$ cat src/rtl/uart_tx_word.sv
// Word-oriented UART transmitter running on the bit clock: one accepted word is
// sent as NUM_BYTES consecutive frames with optional parity and inter-byte gaps.
module uart_tx_word #(
  parameter int NUM_BYTES      = 2,
  parameter int DATA_BITS      = 8,
  parameter int PARITY         = 0,
  parameter int STOP_BITS      = 1,
  parameter int GAP_BITS       = 2,
  parameter int MSB_BYTE_FIRST = 1
) (
  input  logic                            clk_115200hz,
  input  logic                            reset,
  input  logic [NUM_BYTES*DATA_BITS-1:0]  data_in,
  input  logic                            valid,
  output logic                            ready,
  output logic                            tx,
  output logic                            busy,
  output logic                            done
);

  localparam int W       = NUM_BYTES * DATA_BITS;
  localparam int BIT_A   = (DATA_BITS > GAP_BITS) ? DATA_BITS : GAP_BITS;
  localparam int BIT_MAX = (BIT_A > 2) ? BIT_A : 2;
  localparam int BIT_W   = $clog2(BIT_MAX + 1);
  localparam int BYTE_W  = $clog2(NUM_BYTES + 1);

  localparam logic [BIT_W-1:0]  DATA_LAST = BIT_W'(DATA_BITS - 1);
  localparam logic [BIT_W-1:0]  STOP_LAST = BIT_W'(STOP_BITS - 1);
  localparam logic [BIT_W-1:0]  GAP_LAST  = BIT_W'((GAP_BITS > 0) ? GAP_BITS - 1 : 0);
  localparam logic [BYTE_W-1:0] BYTE_LAST = BYTE_W'(NUM_BYTES - 1);
  localparam logic              ODD       = 1'(PARITY == 2);

  if (NUM_BYTES < 1) begin : g_bad_num_bytes
    $error("uart_tx_word: NUM_BYTES must be >= 1");
  end
  if (DATA_BITS < 5 || DATA_BITS > 9) begin : g_bad_data_bits
    $error("uart_tx_word: DATA_BITS must be 5..9");
  end
  if (PARITY < 0 || PARITY > 2) begin : g_bad_parity
    $error("uart_tx_word: PARITY must be 0, 1 or 2");
  end
  if (STOP_BITS < 1 || STOP_BITS > 2) begin : g_bad_stop_bits
    $error("uart_tx_word: STOP_BITS must be 1 or 2");
  end
  if (GAP_BITS < 0) begin : g_bad_gap_bits
    $error("uart_tx_word: GAP_BITS must be >= 0");
  end
  if (MSB_BYTE_FIRST < 0 || MSB_BYTE_FIRST > 1) begin : g_bad_byte_order
    $error("uart_tx_word: MSB_BYTE_FIRST must be 0 or 1");
  end

  typedef enum logic [2:0] {
    S_IDLE, S_START, S_DATA, S_PARITY, S_STOP, S_GAP
  } state_t;

  // state is kept as a named signal so checkers can bind to it hierarchically
  state_t              state, state_n;
  logic [BIT_W-1:0]    bit_cnt, bit_cnt_n;
  logic [BYTE_W-1:0]   byte_cnt, byte_cnt_n;
  logic [W-1:0]        shreg, shreg_n, load_word;
  logic                par, par_n;
  logic                tx_n, ready_n, busy_n, done_n;

  // Reorder so the first byte on the line sits at the bottom; the whole word
  // then simply shifts right one bit per data cycle.
  always_comb begin
    load_word = data_in;
    if (MSB_BYTE_FIRST != 0) begin
      for (int i = 0; i < NUM_BYTES; i++) begin
        load_word[i*DATA_BITS +: DATA_BITS] = data_in[W-1-i*DATA_BITS -: DATA_BITS];
      end
    end
  end

  // tx is registered, so each branch sets the line value for the state entered
  always_comb begin
    state_n    = state;
    bit_cnt_n  = bit_cnt;
    byte_cnt_n = byte_cnt;
    shreg_n    = shreg;
    par_n      = par;
    tx_n       = tx;
    ready_n    = ready;
    busy_n     = busy;
    done_n     = 1'b0;
    unique case (state)
      S_IDLE: begin
        tx_n    = 1'b1;
        ready_n = 1'b1;
        busy_n  = 1'b0;
        if (valid) begin
          state_n    = S_START;
          tx_n       = 1'b0;
          ready_n    = 1'b0;
          busy_n     = 1'b1;
          shreg_n    = load_word;
          bit_cnt_n  = '0;
          byte_cnt_n = '0;
        end
      end
      S_START: begin
        state_n   = S_DATA;
        bit_cnt_n = '0;
        tx_n      = shreg[0];
        par_n     = shreg[0];
        shreg_n   = shreg >> 1;
      end
      S_DATA: begin
        if (bit_cnt == DATA_LAST) begin
          bit_cnt_n = '0;
          if (PARITY != 0) begin
            state_n = S_PARITY;
            tx_n    = par ^ ODD;
          end else begin
            state_n = S_STOP;
            tx_n    = 1'b1;
          end
        end else begin
          bit_cnt_n = bit_cnt + 1'b1;
          tx_n      = shreg[0];
          par_n     = par ^ shreg[0];
          shreg_n   = shreg >> 1;
        end
      end
      S_PARITY: begin
        state_n   = S_STOP;
        bit_cnt_n = '0;
        tx_n      = 1'b1;
      end
      S_STOP: begin
        tx_n = 1'b1;
        if (bit_cnt == STOP_LAST) begin
          bit_cnt_n = '0;
          if (byte_cnt == BYTE_LAST) begin
            state_n    = S_IDLE;
            byte_cnt_n = '0;
            ready_n    = 1'b1;
            busy_n     = 1'b0;
            done_n     = 1'b1;
          end else begin
            byte_cnt_n = byte_cnt + 1'b1;
            if (GAP_BITS > 0) begin
              state_n = S_GAP;
            end else begin
              state_n = S_START;
              tx_n    = 1'b0;
            end
          end
        end else begin
          bit_cnt_n = bit_cnt + 1'b1;
        end
      end
      S_GAP: begin
        tx_n = 1'b1;
        if (bit_cnt == GAP_LAST) begin
          state_n   = S_START;
          bit_cnt_n = '0;
          tx_n      = 1'b0;
        end else begin
          bit_cnt_n = bit_cnt + 1'b1;
        end
      end
      default: begin
        state_n = S_IDLE;
        tx_n    = 1'b1;
      end
    endcase
  end

  always_ff @(posedge clk_115200hz or posedge reset) begin
    if (reset) begin
      state    <= S_IDLE;
      bit_cnt  <= '0;
      byte_cnt <= '0;
      shreg    <= '0;
      par      <= 1'b0;
      tx       <= 1'b1;
      ready    <= 1'b1;
      busy     <= 1'b0;
      done     <= 1'b0;
    end else begin
      state    <= state_n;
      bit_cnt  <= bit_cnt_n;
      byte_cnt <= byte_cnt_n;
      shreg    <= shreg_n;
      par      <= par_n;
      tx       <= tx_n;
      ready    <= ready_n;
      busy     <= busy_n;
      done     <= done_n;
    end
  end

endmodule

$ cat config.mk
export PLATFORM = ihp-sg13g2
export DESIGN_NAME = uart_tx_word
export DESIGN_NICKNAME = d
export VERILOG_FILES = /design/src/rtl/uart_tx_word.sv
export SDC_FILE = /design/constraint.sdc
export NUM_CORES = 1
export LEC_CHECK = 0
export BUFFER_PORTS_ARGS = -buffer_cell sg13g2_buf_2
export CAP_MARGIN = 10
export CORE_AREA = 18 18 133 136
export CTS_CLUSTER_DIAMETER = 150
export CTS_CLUSTER_SIZE = 7
export DETAILED_ROUTE_END_ITERATION = 10
export DIE_AREA = 0 0 151 154
export GPL_ROUTABILITY_DRIVEN = 0
export HOLD_SLACK_MARGIN = 0.08
export PLACE_DENSITY = 0.36
export SLEW_MARGIN = 0
export SYNTH_ARGS = -nofsm -noshare
export SYNTH_HDL_FRONTEND = slang
export SYNTH_SLANG_ARGS = --single-unit
$ cat constraint.sdc
create_clock -name clk_115200hz -period 1.75 [get_ports clk_115200hz]
set_clock_uncertainty 0.15 [all_clocks]
set_input_delay 0.35 -clock clk_115200hz [delete_from_list [all_inputs] [get_ports clk_115200hz]]
set_output_delay 0.35 -clock clk_115200hz [all_outputs]
set_load 0.02 [all_outputs]
# Word-level counts from Yosys, hierarchy flattened
# Cells that the tools add are included.
# W data, S select, Z words.
op_classes:
  addsub: 2
  n_mul: 0
  div: 0
  magnitude_cmp: 0
  eq_ne: 14
  n_shift: 0
  n_mux: 32
  bitwise: 0
  reduce_logical: 11
op_table:
  columns: ["operator", "count"]
  rows:
  - ["$pmux W16 S3", 1]
  - ["$mux W16", 2]
  - ["$pmux W4 S5", 1]
  - ["$pmux W3 S6", 1]
  - ["$mux W4", 4]
  - ["$mux W3", 5]
  - ["$ne A2 B2 Y1 const B", 6]
  - ["$mux W1", 11]
  - ["$reduce_and A3 Y1", 3]
  - ["$eq A3 B2 Y1 const B", 2]
  - ["$eq A3 B3 Y1 const B", 2]
  - ["$mux W2", 3]
  - ["$reduce_bool A5 Y1", 1]
  - ["$add A4 B1 Y4 const B", 1]
  - ["$eq A4 B1 Y1 const B", 1]
  - ["$eq A4 B3 Y1 const B", 1]
  - ["$logic_not A4 Y1", 1]
  - ["$pmux W1 S2", 2]
  - ["$pmux W1 S4", 1]
  - ["$pmux W2 S2", 1]
  - ["$reduce_and A4 Y1", 1]
  - ["$eq A3 B1 Y1 const B", 1]
  - ["$logic_not A3 Y1", 1]
  - ["$reduce_bool A3 Y1", 1]
  - ["5 further kinds", 5]
word_totals:
  regBits: 29
  latch_bits: 0
  mem_bits_rw: 0
  mem_bits_ro: 0
  input_bits: 19
  wordCells: 67
  mem_count: 0

# Depth between registers and ports, before layout
# Gate-level depths: netlist of run 1.
logic_depth:
  depth_word: 4
  ltp_mapped: 7
  depth_no_buf: 4

# Worst setup path before layout of run 1
# No wires, ideal clock.
synth_path:
  kind: "flip-flop to flip-flop"
  start: "reg state[0]"
  end: "reg shreg[0]"
  arrival_time_ps: 878
  required_ps: 1478
  setup_slack_ps: 600
  stages_incl_launch_ff: 7
  path_buffers: 2
  period_less_slack_ps: 1150
  path_cell_list: "dfrbpq_1 -> buf_8 -> xnor2_1 -> nor2_2 -> buf_8 -> mux2_1 -> mux2_1"
synth_between:
  elab_chain_cells: 3
synth_lines:
  columns: ["element", "line", "rtl"]
  rows:
  - ["start, declared", "57", "state_t state, state_n;"]
  - ["start signal, assigned", "182", "state <= state_n;"]
  - ["$eq A3 B2 Y1 (tied with other cells)", "86", "unique case (state)"]
  - ["$ne A2 B2 Y1 (no source line) / $reduce_bool A3 Y1 (equally long branches)", null, null]
  - ["$reduce_and A3 Y1 (no source line)", null, null]
  - ["end signal, assigned", "185", "shreg <= shreg_n;"]
  - ["end, declared", "60", "logic [W-1:0] shreg, shreg_n, load_word;"]
# Parallel ways exist; a longest one is shown, timed or not.
# A chain may end at the register's enable or synchronous reset.

# Final worst setup path of run 1
layout_path:
  start: "reg bit_cnt[2]"
  end: "reg shreg[5]"
layout_between:
  elab_chain_cells: 3
layout_lines:
  columns: ["element", "line", "rtl"]
  rows:
  - ["start, declared", "58", "logic [BIT_W-1:0] bit_cnt, bit_cnt_n;"]
  - ["start signal, assigned", "183", "bit_cnt <= bit_cnt_n;"]
  - ["$eq A4 B3 Y1", "109", "if (bit_cnt == DATA_LAST) begin"]
  - ["$ne A2 B2 Y1 (no source line)", null, null]
  - ["$reduce_and A3 Y1 (no source line)", null, null]
# No other way between the ends.

==> impl_metrics.env, run 1 <==
export IMPL_syn_num_nets=180
export IMPL_synth_area_mm2=0.002988
export IMPL_path_buf_inv=1
export IMPL_synth_cell_types=27
export IMPL_clockBufferDepth=2
export IMPL_cap_violations=0
export IMPL_diodes=0
export IMPL_yosys_most_used_dff="dfrbpq_1"
export IMPL_cts_tree="done"
export IMPL_min_from="byte_cnt[1]"
export IMPL_grt_pass1_vias=1312
export IMPL_drv_fanout=0
export IMPL_instances_no_fill=201
export IMPL_die_area_mm2=0.02325
export IMPL_ir_drop_v=0.002751
export IMPL_cts_root_buf="buf_4"
export IMPL_timing_final_crit_share_pct=82.71
export IMPL_seq_area_mm2=0.001421
export IMPL_drtAntennaViolNets=0
export IMPL_critPathMaxFanout=8
export IMPL_clkTransAtPathRegs_ns=0.04
export IMPL_n_tap_cell=0
export IMPL_wl_per_cell_um=26.69
export IMPL_grt_usage_pct=3.404
export IMPL_via_per_inst=6.090
export IMPL_final_nets=219
export IMPL_cts_hold_buffers_added=0
export IMPL_final_layout_size_suffix_gt1_share_pct=17.41
export IMPL_cp_top_family="compound AO/OA/AOI/OAI gates"
export IMPL_multi_input_area_mm2=0.001339
export IMPL_post_cts_setup_buffers=0
export IMPL_drcViolationCount=0
export IMPL_placedCellCount=189
export IMPL_num_rows=30
export IMPL_rsz0062_at_grt="false"
export IMPL_ys_ff_latch=29
export IMPL_setup_viol=0
export IMPL_dr_pass1_iters=4
export IMPL_worstReg2RegEnd="shreg[5]"
export IMPL_cts_htree_levels=3
export IMPL_cts_resized_gates=0
export IMPL_cp_data_required_time_ns=1.71
export IMPL_grt_pass1_wl_um=8496
export IMPL_max_slew_margin_pct=90.22
export IMPL_io_buffers=22
export IMPL_io_pins=23
export IMPL_fin_setup_tns_ns=0
export IMPL_grt_most_used_layer="Metal2"
export IMPL_worst_setup_path_start_kind="register"
export IMPL_use_metal4_pct=0
export IMPL_p_leak_nw=617.3
export IMPL_finalCriticalPeriod_ns=1.447
export IMPL_worstSetupEndpointType="register"
export IMPL_syn_mean_instance_area_um2=18.56
export IMPL_power_density_mw_per_mm2=481.8
export IMPL_ff2ff_path_depth=5
export IMPL_num_vias=1224
export IMPL_fmax_mhz=690.9
export IMPL_clock_sinks=29
export IMPL_tightest_slew_ns=0.2453
export IMPL_antenna_found_initial=0
export IMPL_die_h_um=154
export IMPL_use_metal2_pct=8.920
export IMPL_min_to="byte_cnt[1]"
export IMPL_grt_ovfl_total=0
export IMPL_drt_iter0_drc=83
export IMPL_grt_max_degree=9
export IMPL_nFillCells=917
export IMPL_worst_hold_path_type="reg2reg"
export IMPL_slowest_stage="buf_1"
export IMPL_area_growth_syn_to_layout_pct=10.14
export IMPL_die_w_um=151
export IMPL_yosysWarnings=1
export IMPL_hold_viol=0
export IMPL_seq_area_frac_synth_pct=47.54
export IMPL_coreArea_mm2=0.01301
export IMPL_cts_buffers=9
export IMPL_critPathKind="reg2reg"
export IMPL_status="finished, final reports clean"
export IMPL_cpPeakStageDelay_ns=0.26
export IMPL_finalPower_w=0.001586
export IMPL_start_util_pct=22.97
export IMPL_use_metal3_pct=5.063
export IMPL_maxSlewViolCount=0
export IMPL_worstSkewPairLatency_ns=0.22
export IMPL_min_path_cells=2
export IMPL_wl_um=5365
export IMPL_dpl_hpwl_um=4103
export IMPL_worstReg2RegStart="bit_cnt[2]"
export IMPL_rrSetupSlack_ns=0.30
export IMPL_cp_arrival_ns=1.40
export IMPL_synth_cells=161
export IMPL_crit_path_cell_trace="nor2b_1, a21oi_1, o21ai_1, buf_1, mux2_1"
## synthesized netlist by cell type, drive strengths merged, types with 4 or more instances
master | n | area [um2]
nand2 | 6 | 43.55
nand2b | 4 | 36.29
mux2 | 33 | 598.8
buf | 11 | 168.7
a22oi | 4 | 43.39
o21ai | 10 | 90.72
nor2 | 7 | 58.06
a21oi | 14 | 127.0
dfrbpq | 29 | 1421
nor3 | 5 | 45.36
nand3 | 4 | 36.29
a21o | 6 | 76.20
inv | 11 | 59.88
## power by group
group          switching, W  internal (W)  total (W)
Sequential        0.0000241      0.000974   0.000998
Clock              0.000173      0.000193   0.000366
Combinational     0.0000980      0.000124   0.000222
## metal layers
layer	share of wire, %	wire (um)
Metal5	0	0
Metal4	0.41	22
Metal3	41	2196
Metal2	59	3147
## worst min-delay path: cells and delay by family (launching register included)
family	cells	cell delay, ns
compound gates	1	0.03
buf+inv	1	0.03
flops	1	0.18
## kinds of logic after synthesis
family / count (synthesis) / synth area share [%]
multiplexers: 33 / 20.04
buffers and inverters: 22 / 7.651
flip-flops: 29 / 47.54
AO/OA/AOI/OAI: 35 / 11.77
XOR/XNOR: 1 / 0.4858
AND/OR/NAND/NOR: 41 / 12.51
## worst max-delay path by stage
stage	start	to	slack [ns]	cells past startpoint
2_1_floorplan	reset	bit_cnt[0]	0.54	1
3_3_place_gp	valid	shreg[4]	0.34	6
3_5_place_dp	valid	shreg[3]	0.31	6
4_1_cts	bit_cnt[2]	shreg[5]	0.28	5
5_1_grt	bit_cnt[2]	shreg[5]	0.18	5
6_report	bit_cnt[2]	shreg[5]	0.30	5
## metrics by stage
stage	utilization, %	area, um2	hold WS [ns]	worst slack, ns
2_1_floorplan	-	2988	0.09352	0.5416
3_3_place_gp	24.17	3144	0.1064	0.3434
3_5_place_dp	24.17	3144	0.1065	0.3060
4_1_cts	25.30	3291	0.1179	0.2840
5_1_grt	25.30	3291	0.1253	0.1787
6_report	25.30	3291	0.1175	0.3025
## state kept, by name, summed over array words and instances (netlist names)
name      cells
busy          1
tx            1
state         3
shreg        16
ready         1
bit_cnt       4
byte_cnt      2
done          1
## placed cells by master (no fill, tap or decap), drive strengths merged
master | Yosys | routed
nand3 | 4 | 4
or4 | 1 | 1
nand4 | 2 | 2
nor4 | 2 | 2
nor2 | 7 | 7
a21oi | 14 | 14
nor2b | 3 | 3
mux2 | 33 | 33
dfrbpq | 29 | 29
a22oi | 4 | 4
or2 | 3 | 3
buf | 11 | 48
nand2b | 4 | 4
nand3b | 1 | 1
nand2 | 6 | 6
inv | 11 | 14
a221oi | 1 | 1
xnor2 | 1 | 1
a21o | 6 | 6
nor3 | 5 | 5
o21ai | 10 | 10
and2 | 3 | 3
## area by class of cell
class / count / share of cell area [%]
timing repair buffer: 39 / 9.868
sequential: 29 / 43.16
multi-input combinational: 110 / 40.68
clock buffer: 9 / 3.969
inverter: 11 / 1.819
clock inverter: 3 / 0.4961
Note: power is estimated with default switching activity, not from simulation.
==> run 2, diff against run 1 <==
Settings changed: ABC_AREA set to 1, CORE_AREA 18 18 133 136 to 18 18 136 139, DIE_AREA 0 0 151 154 to 0 0 154 157.
Clock period 1.75 ns to 1.5 ns, I/O delays scaled along.
==> impl_metrics.env, run 2 <==
export IMPL_status="finished, final reports clean"
export IMPL_die_area_mm2=0.02418
export IMPL_reg_top3="shreg: 16 flops, bit_cnt: 4 flops, state: 3 flops"
export IMPL_grt_usage_pct=3.524
export IMPL_critPathMaxFanout=8
export IMPL_cts_htree_levels=3
export IMPL_finalCriticalPeriod_ns=1.312
export IMPL_start_util_pct=22.66
export IMPL_mostFrequentLayoutCell="nand2_1"
export IMPL_rsz0062_at_grt="false"
export IMPL_tightest_slew_ns=0.2466
export IMPL_yosys_most_used_dff="dfrbpq_1"
export IMPL_dpl_hpwl_um=4269
export IMPL_wl_metal2_um=2922
export IMPL_cts_buffers=9
export IMPL_layout_common_cells="nand2_1 (57), inv_1 (30), dfrbpq_1 (29)"
export IMPL_timing_final_crit_share_pct=87.49
export IMPL_cp_top_family="simple AND/OR/NAND/NOR gates"
export IMPL_io_pins=23
export IMPL_cts_root_buf="buf_4"
export IMPL_cpPeakStageDelay_ns=0.25
export IMPL_seq_area_frac_synth_pct=45.50
export IMPL_critPathKind="reg2reg"
export IMPL_clockBufferDepth=2
export IMPL_grt_pass1_vias=1567
export IMPL_n_tap_cell=0
export IMPL_ir_drop_v=0.009046
export IMPL_final_util_pct=24.62
export IMPL_fmax_mhz=762.0
export IMPL_switching_share_pct=33.75
export IMPL_io_buffers=22
export IMPL_synth_commonest_cells="nand2_1 (57), dfrbpq_1 (29), inv_1 (27)"
export IMPL_worst_hold_path_type="reg2reg"
export IMPL_power_frac_seq_pct=49.5
export IMPL_antenna_found_initial=0
export IMPL_internal_power_w=0.002219
export IMPL_synth_largest_area_cell="dfrbpq_1"
export IMPL_cts_resized_gates=0
export IMPL_syn_num_nets=241
export IMPL_num_rows=31
export IMPL_clkTransAtPathRegs_ns=0.04
export IMPL_via_per_inst=5.309
export IMPL_fin_setup_tns_ns=0
export IMPL_post_cts_setup_buffers=0
export IMPL_drv_fanout=0
export IMPL_slowest_stage="nand3b_1"
export IMPL_worstSkewPairLatency_ns=0.22
export IMPL_num_vias=1391
export IMPL_synth_cells=222
export IMPL_worst_setup_path_start_kind="register"
export IMPL_coreArea_mm2=0.01378
export IMPL_synth_cell_types=25
export IMPL_synth_top_area_share_pct=45.50
export IMPL_grt_ovfl_total=0
export IMPL_drtAntennaViolNets=0
export IMPL_worstSetupEndpointType="register"
export IMPL_pwr_share_comb_pct=37.6
export IMPL_yosysWarnings=1
export IMPL_crit_top_cell="nand2_1"
export IMPL_largest_reg_flops=16
export IMPL_drcViolationCount=0
export IMPL_hold_viol=0
export IMPL_wl_metal4_um=20
export IMPL_die_w_um=154
export IMPL_diodes=0
export IMPL_drt_iter0_drc=58
export IMPL_dr_pass1_iters=4
export IMPL_cp_data_required_time_ns=1.46
export IMPL_maxSlewViolCount=0
export IMPL_area_growth_syn_to_layout_pct=8.658
export IMPL_cts_tree="done"
export IMPL_metal3_length_um=2719
export IMPL_use_metal4_pct=0
export IMPL_p_sw_w=0.001131
export IMPL_max_slew_margin_pct=90.17
export IMPL_final_layout_size_suffix_gt1_share_pct=25.19
export IMPL_grt_most_used_layer="Metal2"
export IMPL_largest_register="shreg"
export IMPL_use_metal2_pct=8.260
export IMPL_grt_pass1_wl_um=9216
export IMPL_cp_arrival_ns=1.27
export IMPL_setup_viol=0
export IMPL_use_metal3_pct=6.095
export IMPL_clockPowerShare_pct=12.8
export IMPL_clock_sinks=29
export IMPL_grt_max_degree=9
export IMPL_final_nets=280
export IMPL_syn_mean_instance_area_um2=14.07
export IMPL_wl_um=5662
export IMPL_synth_area_mm2=0.003123
export IMPL_crit_path_cell_trace="nor2_2, nand3b_1, nand3_1, buf_1, nand2_1, nand2_1"
export IMPL_path_buf_inv=1
export IMPL_p_leak_nw=652.8
export IMPL_ys_ff_latch=29
export IMPL_wl_per_cell_um=21.61
export IMPL_yosysMostFrequentCell="nand2_1"
export IMPL_cts_hold_buffers_added=0
export IMPL_power_density_mw_per_mm2=987.5
export IMPL_die_h_um=157
export IMPL_synthTopCellsByArea="dfrbpq_1 (45%), nand2_1 (13%), nand2_2 (8.0%)"
export IMPL_cap_violations=0
## run 2: routing by layer
metal	up-vias	share of wire (%)
Metal2	597	52
Metal4	0	0.35
Metal3	6	48
Metal5	-	0
Metal1	788	-
## run 2: layout make-up
type,instances,area [um2]
Sequential cell,29,1421
Multi-Input combinational cell,154,1334
Fill cell,1010,10390
Clock buffer,9,130.6
Inverter,29,165.1
Clock inverter,3,16.33
Timing Repair Buffer,38,326.6
## run 2: worst paths after layout
| check | end | start | cells after the start | slack [ns] |
|---|---|---|---|---|
| setup / recovery | shreg[8] | state[1] | 6 | 0.19 |
| hold / removal | done | byte_cnt[1] | 1 | 0.13 |
| setup reg to reg | shreg[8] | state[1] | 6 | 0.19 |
| hold reg to reg | done | byte_cnt[1] | 1 | 0.13 |
| max in group asynchronous | shreg[15] | reset | 3 | 0.69 |
| min in group asynchronous | shreg[6] | reset | 2 | 0.29 |
## run 2: stage by stage
step	instances	hold slack [ns]	total power (W)	setup WS (ns)	instance area, um2
2_1_floorplan	222	0.09910	0.002794	0.3416	3123
3_3_place_gp	250	0.1195	0.002979	0.1743	3246
3_5_place_dp	250	0.1182	0.002960	0.1291	3246
4_1_cts	262	0.1268	0.003403	0.1477	3393
5_1_grt	262	0.1253	0.003647	0.02737	3393
6_report	262	0.1269	0.003351	0.1876	3393
## run 2: kinds of logic after synthesis
family	share of synthesized area (%)
compound gates	8.309
buf+inv	11.80
flops	45.50
simple gates	34.40
## run 2: power groups by stage
stage	registers, W	logic [W]	clock network, W
detailed placement	0.00167	0.00129	0
global route	0.00169	0.00147	0.000480
floorplan	0.00163	0.00116	0
CTS	0.00167	0.00129	0.000446
finish	0.00166	0.00126	0.000430
global placement	0.00168	0.00130	0
==> run 3, diff against run 2 <==
Settings changed: CORE_AREA 18 18 136 139 to 22 22 103 106, DIE_AREA 0 0 154 157 to 0 0 125 128, PLACE_DENSITY 0.36 to 0.67.
==> impl_metrics.env, run 3 (same netlist as run 2, synthesis figures left out) <==
export IMPL_grt_max_degree=9
export IMPL_p_leak_nw=217.3
export IMPL_io_buffers=22
export IMPL_wl_metal2_um=2734
export IMPL_worst_hold_path_type="reg2reg"
export IMPL_timing_final_crit_share_pct=87.49
export IMPL_max_slew_margin_pct=85.55
export IMPL_cts_hold_buffers_added=0
export IMPL_layout_common_cells="nand2_1 (57), inv_1 (30), dfrbpq_1 (29)"
export IMPL_largest_register="shreg"
export IMPL_fin_ws_ns=0.1877
export IMPL_rsz0062_at_grt="false"
export IMPL_post_route_cell_area_mm2=0.003417
export IMPL_status="finished, final reports clean"
export IMPL_metal3_length_um=2152
export IMPL_die_h_um=128
export IMPL_cap_violations=0
export IMPL_min_path_cells=1
export IMPL_num_vias=1394
export IMPL_worst_setup_path_start_kind="register"
export IMPL_final_nets=282
export IMPL_pre_cts_slack_ns=0.1851
export IMPL_cpPeakStageDelay_ns=0.30
export IMPL_drt_iter0_drc=63
export IMPL_min_from="byte_cnt[1]"
export IMPL_grt_usage_pct=4.578
export IMPL_cp_data_required_time_ns=1.44
export IMPL_worstReg2RegStart="state[2]"
export IMPL_wl_um=4918
export IMPL_wl_metal4_um=31
export IMPL_ir_drop_v=0.01436
export IMPL_tightest_slew_ns=0.3624
export IMPL_min_to="done"
export IMPL_die_area_mm2=0.01600
export IMPL_dr_pass1_iters=6
export IMPL_cp_arrival_ns=1.25
export IMPL_worstSkewPairLatency_ns=0.22
export IMPL_ff2ff_path_depth=6
export IMPL_cts_root_buf="buf_4"
export IMPL_clkTransAtPathRegs_ns=0.04
export IMPL_coreArea_mm2=0.006706
export IMPL_wl_per_cell_um=18.63
export IMPL_reg_top3="shreg: 16 flops, bit_cnt: 4 flops, state: 3 flops"
export IMPL_grt_pass1_wl_um=8028
export IMPL_antenna_found_initial=0
export IMPL_mostFrequentLayoutCell="nand2_1"
export IMPL_setup_viol=0
export IMPL_maxSlewViolCount=0
export IMPL_io_pins=23
export IMPL_dpl_hpwl_um=3876
export IMPL_area_growth_syn_to_layout_pct=9.413
export IMPL_cts_buffers=9
export IMPL_finalPower_w=0.003350
export IMPL_slowest_stage="dfrbpq_1"
export IMPL_path_buf_inv=2
export IMPL_drcViolationCount=0
export IMPL_grt_pass1_vias=1453
export IMPL_drv_fanout=0
export IMPL_worstSetupEndpointType="register"
export IMPL_cp_top_family="simple AND/OR/NAND/NOR gates"
export IMPL_num_rows=22
export IMPL_power_density_mw_per_mm2=980.4
export IMPL_clock_sinks=29
export IMPL_start_util_pct=46.56
export IMPL_place_area_mm2=0.003270
export IMPL_clockBufferDepth=2
export IMPL_crit_path_cell_trace="inv_4, buf_1, nor3_1, nand2b_1, nor2b_1, o21ai_1"
export IMPL_worstReg2RegEnd="ready"
export IMPL_finalCriticalPeriod_ns=1.312
export IMPL_final_layout_size_suffix_gt1_share_pct=23.86
export IMPL_via_per_inst=5.280
export IMPL_grt_ovfl_total=0
export IMPL_post_cts_setup_buffers=0
export IMPL_largest_reg_flops=16
export IMPL_diodes=0
export IMPL_critPathMaxFanout=8
export IMPL_fin_setup_tns_ns=0
export IMPL_cts_tree="done"
export IMPL_rrSetupSlack_ns=0.19
export IMPL_critPathKind="reg2reg"
export IMPL_cts_htree_levels=3
export IMPL_cts_resized_gates=0
export IMPL_n_tap_cell=0
export IMPL_hold_viol=0
export IMPL_drtAntennaViolNets=0
export IMPL_die_w_um=125
export IMPL_fmax_mhz=762.0
run 3: cell types whose count changed in the layout (fill, tap and decap cells not counted):
cell   before  now
buf_2      28   24
buf_8       0    1
buf_1      10   15
run 3: worst max path at each step:
stage	startpoint	endpoint	slack (ns)	cells past startpoint
3_3_place_gp	valid	shreg[12]	0.21	6
6_report	state[2]	ready	0.19	6
3_5_place_dp	valid	shreg[13]	0.19	6
5_1_grt	state[2]	ready	0.04	7
4_1_cts	state[2]	ready	0.19	6
2_1_floorplan	reset	bit_cnt[0]	0.34	1
run 3: layout make-up:
cell class,count,area [um2]
clock buffers,9,130.6
clock inverters,3,16.33
fillers,421,3290
inverters,29,165.1
multi-input cells,154,1334
flip-flops and latches,29,1421
repair buffers,40,350.2
run 3: metal layers:
| layer | global-route usage (%) | part of all wire [%] |
|---|---|---|
| Metal3 | 6.989 | 44 |
| Metal5 | 0 | 0 |
| Metal2 | 12.04 | 56 |
| Metal4 | 0 | 0.63 |
run 3: per-stage QoR:
stage	util (%)	std cells	hold WS (ns)
detailed placement	48.76	252	0.1205
global placement	48.76	252	0.1118
floorplan	-	222	0.09910
CTS	50.95	264	0.1284
global route	50.95	264	0.1343
finish	50.95	264	0.1295
run 3: power by group:
group | total [W] | internal [W] | switching, W
clock | 0.000417 | 0.000225 | 0.000192
sequential | 0.00166 | 0.00152 | 0.000142
combinational | 0.00127 | 0.000504 | 0.000769
